--- src/rtl/row_renderer_p.sv ---
// Per-scanline entity renderer: on each swap it advances the display row, optionally
// clears the row buffer, then draws the covering span of every visible entity.
module row_renderer_p #(
  parameter int          ENT_DIM   = 48,
  parameter int          MAX_ROW   = 480,
  parameter int          ROW_WIDTH = 640,
  parameter int          COORD_W   = 10,
  parameter int          ENT_AW    = 8,
  parameter bit          CLEAR_EN  = 1'b1,
  parameter logic [23:0] BG_COLOR  = 24'h000000
) (
  input  logic                     clk,
  input  logic                     rst_n,
  input  logic                     swap,
  input  logic [ENT_AW-1:0]        entities_number,
  output logic [ENT_AW-1:0]        address_read_ent,
  input  logic [3+2*COORD_W-1:0]   data_read_ent,
  output logic [COORD_W-1:0]       address_write_row,
  output logic [23:0]              data_write_row,
  output logic                     wren,
  output logic [COORD_W-1:0]       current_row,
  output logic                     busy,
  output logic                     done
);

  localparam int                 DW         = 3 + 2 * COORD_W;
  localparam logic [COORD_W:0]   L_ENT_DIM  = (COORD_W+1)'(ENT_DIM);
  localparam logic [COORD_W:0]   L_ROW_WID  = (COORD_W+1)'(ROW_WIDTH);
  localparam logic [COORD_W-1:0] L_LAST_ROW = COORD_W'(MAX_ROW - 1);
  localparam logic [COORD_W-1:0] L_LAST_COL = COORD_W'(ROW_WIDTH - 1);
  localparam logic [COORD_W-1:0] L_LAST_PIX = COORD_W'(ENT_DIM - 1);
  localparam logic [2:0]         TYPE_OFF   = 3'd7;

  typedef enum logic [2:0] {
    S_IDLE  = 3'd0,
    S_CLEAR = 3'd1,
    S_FETCH = 3'd2,
    S_WAIT  = 3'd3,
    S_EVAL  = 3'd4,
    S_DRAW  = 3'd5,
    S_DONE  = 3'd6
  } state_t;

  // Type 7 is never drawn, so its palette slot is irrelevant.
  function automatic logic [23:0] palette(input logic [2:0] t);
    logic [23:0] c;
    case (t)
      3'd0:    c = 24'hFF0000;
      3'd1:    c = 24'h00FF00;
      3'd2:    c = 24'h0000FF;
      3'd3:    c = 24'hFFFF00;
      3'd4:    c = 24'hFF00FF;
      3'd5:    c = 24'h00FFFF;
      3'd6:    c = 24'hFFFFFF;
      default: c = 24'h000000;
    endcase
    return c;
  endfunction

  state_t              r_state;
  logic [ENT_AW-1:0]   r_idx;
  logic [COORD_W-1:0]  r_pix;
  logic [COORD_W-1:0]  r_clr;
  logic [COORD_W-1:0]  r_col;
  logic [2:0]          r_type;
  logic [ENT_AW-1:0]   r_addr_ent;
  logic [COORD_W-1:0]  r_addr_row;
  logic [23:0]         r_data_row;
  logic                r_wren;
  logic [COORD_W-1:0]  r_row;
  logic                r_busy;
  logic                r_done;

  logic [2:0]          w_ent_type;
  logic [COORD_W-1:0]  w_ent_row;
  logic [COORD_W-1:0]  w_ent_col;
  logic [COORD_W:0]    w_row_ext;
  logic [COORD_W:0]    w_start_ext;
  logic                w_hit;
  logic [COORD_W:0]    w_pix_col;
  logic                w_pix_vis;
  logic [COORD_W-1:0]  w_next_row;

  assign w_ent_type  = data_read_ent[DW-1 -: 3];
  assign w_ent_row   = data_read_ent[2*COORD_W-1 -: COORD_W];
  assign w_ent_col   = data_read_ent[COORD_W-1:0];

  // One extra bit keeps start_row+ENT_DIM from wrapping, so tall entities clip at the bottom.
  assign w_row_ext   = {1'b0, r_row};
  assign w_start_ext = {1'b0, w_ent_row};
  assign w_hit       = (w_ent_type != TYPE_OFF) &&
                       (w_row_ext >= w_start_ext) &&
                       (w_row_ext < (w_start_ext + L_ENT_DIM));

  assign w_pix_col   = {1'b0, r_col} + {1'b0, r_pix};
  assign w_pix_vis   = (w_pix_col < L_ROW_WID);
  assign w_next_row  = (r_row == L_LAST_ROW) ? {COORD_W{1'b0}} : (r_row + COORD_W'(1));

  // Render sequencer; swap aborts any work in progress and restarts on the next row.
  always_ff @(posedge clk) begin
    if (!rst_n) begin
      r_state    <= S_IDLE;
      r_idx      <= {ENT_AW{1'b0}};
      r_pix      <= {COORD_W{1'b0}};
      r_clr      <= {COORD_W{1'b0}};
      r_col      <= {COORD_W{1'b0}};
      r_type     <= 3'd0;
      r_addr_ent <= {ENT_AW{1'b0}};
      r_addr_row <= {COORD_W{1'b0}};
      r_data_row <= 24'h000000;
      r_wren     <= 1'b0;
      r_row      <= L_LAST_ROW;
      r_busy     <= 1'b0;
      r_done     <= 1'b0;
    end else if (swap) begin
      r_row   <= w_next_row;
      r_wren  <= 1'b0;
      r_done  <= 1'b0;
      r_busy  <= 1'b1;
      r_idx   <= {ENT_AW{1'b0}};
      r_clr   <= {COORD_W{1'b0}};
      r_pix   <= {COORD_W{1'b0}};
      r_state <= CLEAR_EN ? S_CLEAR : S_FETCH;
    end else begin
      case (r_state)
        S_IDLE: begin
          r_wren <= 1'b0;
          r_busy <= 1'b0;
          r_done <= 1'b0;
        end
        S_CLEAR: begin
          r_addr_row <= r_clr;
          r_data_row <= BG_COLOR;
          r_wren     <= 1'b1;
          if (r_clr == L_LAST_COL) begin
            r_clr   <= {COORD_W{1'b0}};
            r_idx   <= {ENT_AW{1'b0}};
            r_state <= S_FETCH;
          end else begin
            r_clr <= r_clr + COORD_W'(1);
          end
        end
        S_FETCH: begin
          r_wren <= 1'b0;
          if (r_idx >= entities_number) begin
            r_busy  <= 1'b0;
            r_done  <= 1'b1;
            r_state <= S_DONE;
          end else begin
            r_addr_ent <= r_idx;
            r_state    <= S_WAIT;
          end
        end
        S_WAIT: begin
          r_wren  <= 1'b0;
          r_state <= S_EVAL;
        end
        S_EVAL: begin
          r_wren <= 1'b0;
          r_col  <= w_ent_col;
          r_type <= w_ent_type;
          r_pix  <= {COORD_W{1'b0}};
          if (w_hit) begin
            r_state <= S_DRAW;
          end else begin
            r_idx   <= r_idx + ENT_AW'(1);
            r_state <= S_FETCH;
          end
        end
        // Every pixel slot costs a cycle even when clipped, keeping render time predictable.
        S_DRAW: begin
          r_addr_row <= w_pix_col[COORD_W-1:0];
          r_data_row <= palette(r_type);
          r_wren     <= w_pix_vis;
          if (r_pix == L_LAST_PIX) begin
            r_idx   <= r_idx + ENT_AW'(1);
            r_state <= S_FETCH;
          end else begin
            r_pix <= r_pix + COORD_W'(1);
          end
        end
        S_DONE: begin
          r_wren <= 1'b0;
          r_busy <= 1'b0;
          r_done <= 1'b1;
        end
        default: begin
          r_wren  <= 1'b0;
          r_busy  <= 1'b0;
          r_done  <= 1'b0;
          r_state <= S_IDLE;
        end
      endcase
    end
  end

  assign address_read_ent  = r_addr_ent;
  assign address_write_row = r_addr_row;
  assign data_write_row    = r_data_row;
  assign wren              = r_wren;
  assign current_row       = r_row;
  assign busy              = r_busy;
  assign done              = r_done;

endmodule

--- config.mk ---
export PLATFORM = ihp-sg13g2
export DESIGN_NAME = row_renderer_p
export DESIGN_NICKNAME = d
export VERILOG_FILES = /design/src/rtl/row_renderer_p.sv
export SDC_FILE = /design/constraint.sdc
export NUM_CORES = 1
export LEC_CHECK = 0
export ABC_CLOCK_PERIOD_IN_PS = 1900
export BUFFER_PORTS_ARGS = -buffer_cell sg13g2_buf_1
export CAP_MARGIN = 25
export CORE_UTILIZATION = 37
export DETAILED_ROUTE_END_ITERATION = 10
export GPL_ROUTABILITY_DRIVEN = 0
export MAX_ROUTING_LAYER = Metal4
export PLACE_DENSITY = 0.65
export SYNTH_ARGS = -nofsm -noshare
export SYNTH_HDL_FRONTEND = slang
export SYNTH_SLANG_ARGS = --single-unit
--- constraint.sdc ---
create_clock -name clk -period 1.9 [get_ports clk]
set_clock_uncertainty 0.15 [all_clocks]
set_input_delay 0.475 -clock clk [delete_from_list [all_inputs] [get_ports clk]]
set_output_delay 0.475 -clock clk [all_outputs]
set_load 0.01 [all_outputs]
==> impl_summary.md, run 1 <==
Run status
The flow ran to the end, but the final reports show violations. The final reports fail on fanout limit.

Routing
The amount of wire on Metal4 after detailed routing is 223 um. The final layout contains routed wiring with a total length of 17.5 mm. After the first detailed-routing iteration, the DRC count stood at 167.

For this run, design rule violations remaining after detail routing come to 0. The ratio of routed vias to standard cells is 5.40. In the final routing, the length of wire on Metal2 measures 9.12 mm. The post-route antenna net violation count is 0.

The number of iterations in the first detailed-routing pass is 4. Dividing the detail-routed wire length by the instance count gives ~21 um. Detailed routing placed a total of 8.11 mm of wire on Metal3. The detailed router placed 4448 vias in this run.

Yosys
By count the netlist is led by 78 x dfrbpq_1, 67 x nor2_1, 54 x a21oi_1, 54 x o21ai_1. Of the synthesized area, sequential elements account for 41.2%. dfrbpq_1 is the most common cell in the netlist. The synthesis-stage register bit count is 78. The average instance in the mapped netlist occupies about 14 um^2. In the synthesized netlist, the number of instances is roughly 640. The most used flip-flop cell after synthesis is dfrbpq_1. For this run, the number of Yosys warnings is 1. Of the post-synthesis cell area, the dominant cell type holds slightly above 40%. In the post-synthesis netlist, the biggest area contributors are dfrbpq_1 41%, a21oi_1 5.3%, o21ai_1 5.3%. The summed instance area of the synthesized netlist is 0.00927 mm^2.

The largest total area in the synthesized netlist belongs to dfrbpq_1. Synthesis instantiated 38 different standard cells from the library.

Clocking
The number of levels in the clock H-tree is 4. The tree is rooted in a buf_8. TritonCTS built the clock tree. For this design, the CTS-stage hold fixing added 0 buffers. Counting along the longest clock path gives a buffer depth of 2. Clock tree synthesis inserted a total of 17 buffers. The post-cts repair resize count is 0.

The clock net sink count is 78. The latest clock arrival within the worst-skew pair is roughly 0.3 ns. After clock tree synthesis, the clock-pin slew on the worst setup and hold paths is 0.03 ns.

STA
The max-fanout violation count came to 1. The number of failing setup endpoints in the final timing report is 0. The final number of hold-violating endpoints came to 0. In the final timing run, aggregate negative setup slack is 0 ns. The upper clock frequency limit is ~560 MHz.

Headroom to the max-slew limit came out at 90.0%. Setup slack closes at 0.128 ns. At the pin with the least slew margin, the transition time is 0.251 ns. The max-slew violation count was 0.

The worst hold margin is 0.139 ns. Dividing the final minimum period by the clock period gives 93.3%. Subtracting the final worst setup slack from the clock period gives roughly 1.8 ns.

Global route
Global routing finished with a remaining overflow of 0. Global routing consumed, over all layers together, 8.99% of the routing resources. The largest net degree at the start of global routing is 17. The via count of the first global-routing pass is 4683.

The first global-routing pass estimated 28.3 mm of wire. The number of antenna violations at the first check in global routing is 0.

Place
The half-perimeter wire length after placement is 14.1 mm. The cell area after placement is 0.0103 mm^2. Input and output buffers added on the ports amount to 88. After detailed placement, the design holds a cell count of 802. The pre-CTS setup slack is -0.104 ns.

Worst hold path
The class of the worst hold path is reg -> reg. The cell depth of the worst hold path is 2.

Worst setup path
The worst endpoint required time is 1.93 ns. The setup path with the least slack is of type reg -> reg. Of all nets on the critical path, the largest fanout is 8.

The logic depth of the worst register-to-register path is 9. STA classifies the critical path startpoint as a flop. The type of element capturing the critical path is a flop. The arrival time reported for the critical path endpoint is 1.80 ns.

Floorplan
The core region is 0.0245 mm^2. Tap insertion was completed with 0 tapcells. The die covers 0.0374 mm^2.

The initial standard-cell utilization of the core is between 30% and 40%. For this design the top-level I/O count stands at 89. The die extent in y is a little under 200 um. In this run the core area contains 41 standard-cell rows. The die span in x is 193 um.

Power
IR analysis of the VDD net gives a maximum drop of 8250 uV. The power density relative to cell area is 388 mW/mm^2. Summing internal, switching and leakage power gives 4.30 mW. The leakage power summed over all cells is 874 nW.

Cells and area
The area of the multi-input gates is 0.00451 mm^2. The count of cells in the finished layout, fillers not included, comes to between 800 and 900. The utilization after layout is a little under half. The count of fill cells added during filler insertion is 1549. Across the whole layout, storage elements account for roughly 0.0038 mm^2. The layout net count is 857. Cells with a size suffix above 1 make up 4.50% of the layout. The repair_antennas step left the layout with diodes totalling 0. The total non-filler cell area in the finished layout is 0.0111 mm^2. The area growth from synthesis to layout is 19.5%.

Run
The max capacitance violation total is 0.
[repair_timing]
item | 4_1_cts | 5_1_grt
hold endpoints to repair | 0 | 0
setup buffers | 0 | 2
endpoints found under the setup margin | 0 | 2
[report_power, final]
group          switching, mW  internal, mW
Clock                  0.533          1.26
Combinational          0.144        0.0906
Sequential            0.0250          2.24
Total                  0.702          3.59
[cells in the final DEF, fill, tap and decap left out, types with 18 or more instances in the layout]
cell type,instances
o21ai_1,54
nor2_1,67
dfrbpq_1,78
a21oi_1,54
buf_1,151
tiehi,78
inv_1,42
and2_1,18
xnor2_1,33
nand2_1,53
[worst max-delay path, stage by stage, from the launching register on]
cell	delay (ns)
dfrbpq_1	0.26
a22oi_1	0.11
o21ai_1	0.13
a221oi_1	0.13
a21o_1	0.18
a21o_1	0.14
a21oi_2	0.12
mux2_1	0.19
o21ai_1	0.12
a21o_1	0.13
[registers in the layout, summed over array words and instances (netlist names), 8 cells and up]
signal	flops
address_read_ent	8
address_write_row	10
current_row	10
r_clr	10
r_col	10
r_idx	8
r_pix	10
[layout make-up]
| class | instances | share of cell area (%) |
|---|---|---|
| sequential | 78 | 34.5 |
| multi-input combinational | 449 | 40.7 |
| clock inverter | 2 | 0.0983 |
| timing repair buffer | 158 | 10.8 |
| tie | 78 | 5.11 |
| inverter | 41 | 2.03 |
| clock buffer | 17 | 6.76 |
[layer usage]
metal | global-route usage [%] | part of all wire, %
Metal2 | 15.5 | 52
Metal5 | - | 0
Metal3 | 11.0 | 46
Metal4 | 0 | 1.3
[final timing paths]
path                             start                   end  slack, ns
setup / recovery              r_pix[1]  address_write_row[9]       0.13
hold reg to reg   address_write_row[7]  address_write_row[7]       0.14
setup reg to reg              r_pix[1]  address_write_row[9]       0.13
hold / removal    address_write_row[7]  address_write_row[7]       0.14
[cells by family after synthesis]
family	Yosys count	synth area share, %
and+or+nand+nor	246	23.3
AOI/OAI and AO/OA	145	15.7
buffers and inverters	113	10.2
DFF	78	41.2
xor gates and xnor gates	48	7.52
muxes	10	1.96
other	1	0.0783
No activity file was read; power rests on OpenSTA's default activity.
==> run 2, diff against run 1 <==
--- a/config.mk
+++ b/config.mk
@@ -8,11 +8,11 @@
 export ABC_CLOCK_PERIOD_IN_PS = 1900
 export BUFFER_PORTS_ARGS = -buffer_cell sg13g2_buf_1
 export CAP_MARGIN = 25
-export CORE_UTILIZATION = 37
+export CORE_UTILIZATION = 45
 export DETAILED_ROUTE_END_ITERATION = 10
 export GPL_ROUTABILITY_DRIVEN = 0
 export MAX_ROUTING_LAYER = Metal4
-export PLACE_DENSITY = 0.65
+export PLACE_DENSITY = 0.76
 export SYNTH_ARGS = -nofsm -noshare
 export SYNTH_HDL_FRONTEND = slang
 export SYNTH_SLANG_ARGS = --single-unit
==> run 2 against run 1 <==
The flow still finishes with violations (fanout limit). Register-to-register slack about the same. Largest cell class unchanged. Global-route usage increased by 1.6 points. Non-clock buffer count decreased by 2.
==> impl_summary.md, run 2 (synthesis gave the netlist of run 1 again) <==
Run status
The flow ran to the end, but the final reports show violations. The checks that failed: fanout limit.

STA
The worst hold margin is 0.144 ns (+0.00580 ns). Setup repair after global routing left no endpoint under its margin. The setup TNS is 0 ns (unchanged). The actual transition at the worst max-transition pin was 0.306 ns (+0.0544 ns). The final number of hold-violating endpoints is 0 (unchanged). The tightest slew margin relative to the limit is 87.8% (-2.2 points).

The max-slew violation count came to 0 (unchanged). The upper clock frequency limit is 566 MHz (+0.29%). The max-fanout violation count is 1 (unchanged). The final critical-path required period is 1.77 ns (-0.00520 ns).

The number of failing setup endpoints in the final timing report was 0 (unchanged). The part of the cycle the worst path needs is 93.0% (-0.27 points).

Worst setup path
The worst setup path is captured at a flop. The timing startpoint of the critical path is r_pix[1]. The minimum setup slack among reg-to-reg paths is 0.13 ns (about the same). The critical path startpoint category is a flop. The arrival time reported for the critical path endpoint came to 1.80 ns (about the same). The critical register-to-register path startpoint is r_pix[1]. The peak fanout along the critical path is 8 (unchanged). The stage delay of the slowest cell on the critical path is 0.24 ns (-0.02 ns). The critical path goes through or2_1 -> a221oi_1 -> o21ai_1 -> a221oi_1 -> a21o_1 -> a21oi_2 -> mux2_1 -> o21ai_1 -> a21o_1. The critical path ends at address_write_row[9]. In this run the critical register-to-register path is captured at address_write_row[9]. The standard cell with the maximum stage delay on the critical path is dfrbpq_1. The logic depth of the worst register-to-register path was 9 (unchanged). The worst endpoint required time is 1.93 ns (about the same). The type of the setup path with the least slack is reg -> reg.

Cells and area
The area growth from synthesis to final layout is 19.5% (about the same). The fraction of final layout cells with drive strength greater than 1 is 4.87% (+0.38 points). The utilization after layout is 55.3% (+10 points). The layout net count is 855 (-0.23%). The total non-filler cell area in the finished layout was 0.0111 mm^2 (about the same).

Leaving out fill and tap cells, the most frequent cells in the layout are 147 x buf_1, 78 x dfrbpq_1, 78 x tiehi, 67 x nor2_1, 54 x o21ai_1. The most common cell after layout, fill and taps aside is buf_1. The number of inserted diodes is 0 (unchanged).

Routing
The post-route antenna net violation count is 0 (unchanged). The violation count after the first detailed-routing iteration is 284 (+70%). The ratio of routed vias to standard cells is 5.53 (+2.3%). The average detailed-routed wire length per instance was 21.4 um (+0.84%). The highest metal layer with signal wires is Metal4. The number of vias after detailed routing was 4541 (+2.1%). The post-route DRC violation count was 0 (unchanged). The wire length on Metal3 came to 7.71 mm (-5.0%).

The number of iterations in the first detailed-routing pass is 4 (unchanged). The sum of routed wire length over all layers was 17.6 mm (+0.60%). The amount of wire on Metal4 after detailed routing came to 417 um (+87%). The length of routed wiring on Metal2 was 9.43 mm (+3.5%).

Global route
The number of antenna violations at the first check in global routing is 0 (unchanged). The remaining global-route overflow is 0 (unchanged). The overall global routing resource usage is 10.6% (+1.6 points).

The via count of the first global-routing pass is 4661 (-0.47%). The largest net degree at the start of global routing is 17 (unchanged). The wire length of the first global-routing pass was 28.2 mm (-0.25%).

Run
The max capacitance violation total came to 0 (unchanged).

Clocking
The clock root buffer is buf_8. The TritonCTS clock tree is built. The clock transition at the register clock pins on the worst setup and hold paths after CTS came to 0.03 ns (about the same). The latest clock arrival within the worst-skew pair was 0.30 ns (about the same). The number of buffers inserted during clock tree synthesis is 17 (unchanged).

The number of levels in the clock H-tree is 4 (unchanged). The buffer depth of the longest clock path is 2 (unchanged). The clock net sink count is 78 (unchanged).

Place
The number of input and output port buffers inserted is 88 (unchanged). The cell area after placement was 0.0103 mm^2 (about the same). The half-perimeter wire length after placement is 14.0 mm (-0.57%).

Floorplan
The number of cell rows came to 37 (-9.8%). The tapcell count was 0 (unchanged). The die span in x is 179 um (-7.6%). The die extent in y is 179 um (-7.6%). The count of pins on the block boundary was 89 (unchanged). The die area is 0.0319 mm^2 (-15%). The initial standard-cell utilization of the core is 46.3% (+8.5 points). The placeable core area is 0.0200 mm^2 (-18%).

Power
The largest voltage drop on the vdd net is 8340 uV (+1.0%). The leakage power summed over all cells was 610 nW (-30%). The overall power is 4.29 mW (about the same). The power density relative to cell area is 388 mW/mm^2 (about the same).

Worst hold path
The class of the worst hold path is reg -> reg. The beginning of the worst hold path is address_write_row[8].
==> run 2: cell types whose count changed in the layout (fill, tap and decap cells not counted), sizes merged <==
cell and change:
buf -2
==> run 2: power by group <==
group / internal, mW / total [mW] / switching, mW
sequential: 2.24 / 2.27 / 0.0246
combinational: 0.0899 / 0.234 / 0.144
clock: 1.26 / 1.79 / 0.531
==> run 2: worst min path at each step <==
stage          depth (start not counted)  slack [ns]                   end
4_1_cts                                2        0.15  address_write_row[8]
3_3_place_gp                           2        0.13  address_write_row[7]
2_1_floorplan                          2        0.15  address_write_row[6]
3_5_place_dp                           2        0.14  address_write_row[8]
5_1_grt                                2        0.16  address_write_row[8]
6_report                               2        0.14  address_write_row[8]
==> run 2: final cells by class <==
| type | instances | area, um^2 |
|---|---|---|
| tie cells | 78 | 566 |
| inverters | 41 | 225 |
| flip-flops and latches | 78 | 3820 |
| clock buffers | 17 | 749 |
| fillers | 1138 | 8930 |
| multi-input cells | 449 | 4510 |
| repair buffers | 156 | 1190 |
| clock inverters | 2 | 10.9 |
==> run 2: repair_timing <==
action | 4_1_cts | 5_1_grt
hold buffers | 0 | 0
setup endpoints to repair | 0 | 5
setup buffers | 0 | 1
endpoints found under the hold margin | 0 | 0
gates resized for setup | 0 | 1
==> run 2: layer usage <==
metal	vias to the layer above	track usage [%]
Metal1	2462	-
Metal2	1985	19.3
Metal3	94	12.2
Metal4	0	0
Metal5	-	-
==> run 2: worst max-delay path: cells and delay by family (launching register included) <==
| family | cells | cell delay [ns] |
|---|---|---|
| compound gates | 7 | 0.99 |
| flops | 1 | 0.24 |
| mux | 1 | 0.14 |
| simple gates | 1 | 0.13 |
==> run 2: metrics by stage <==
stage / worst slack, ns / cells
after floorplan: -0.0289 / 718
after global placement: -0.0791 / 801
after detailed placement: -0.0850 / 801
after CTS: 0.111 / 820
after global routing: 0.0306 / 821
final: 0.133 / 821
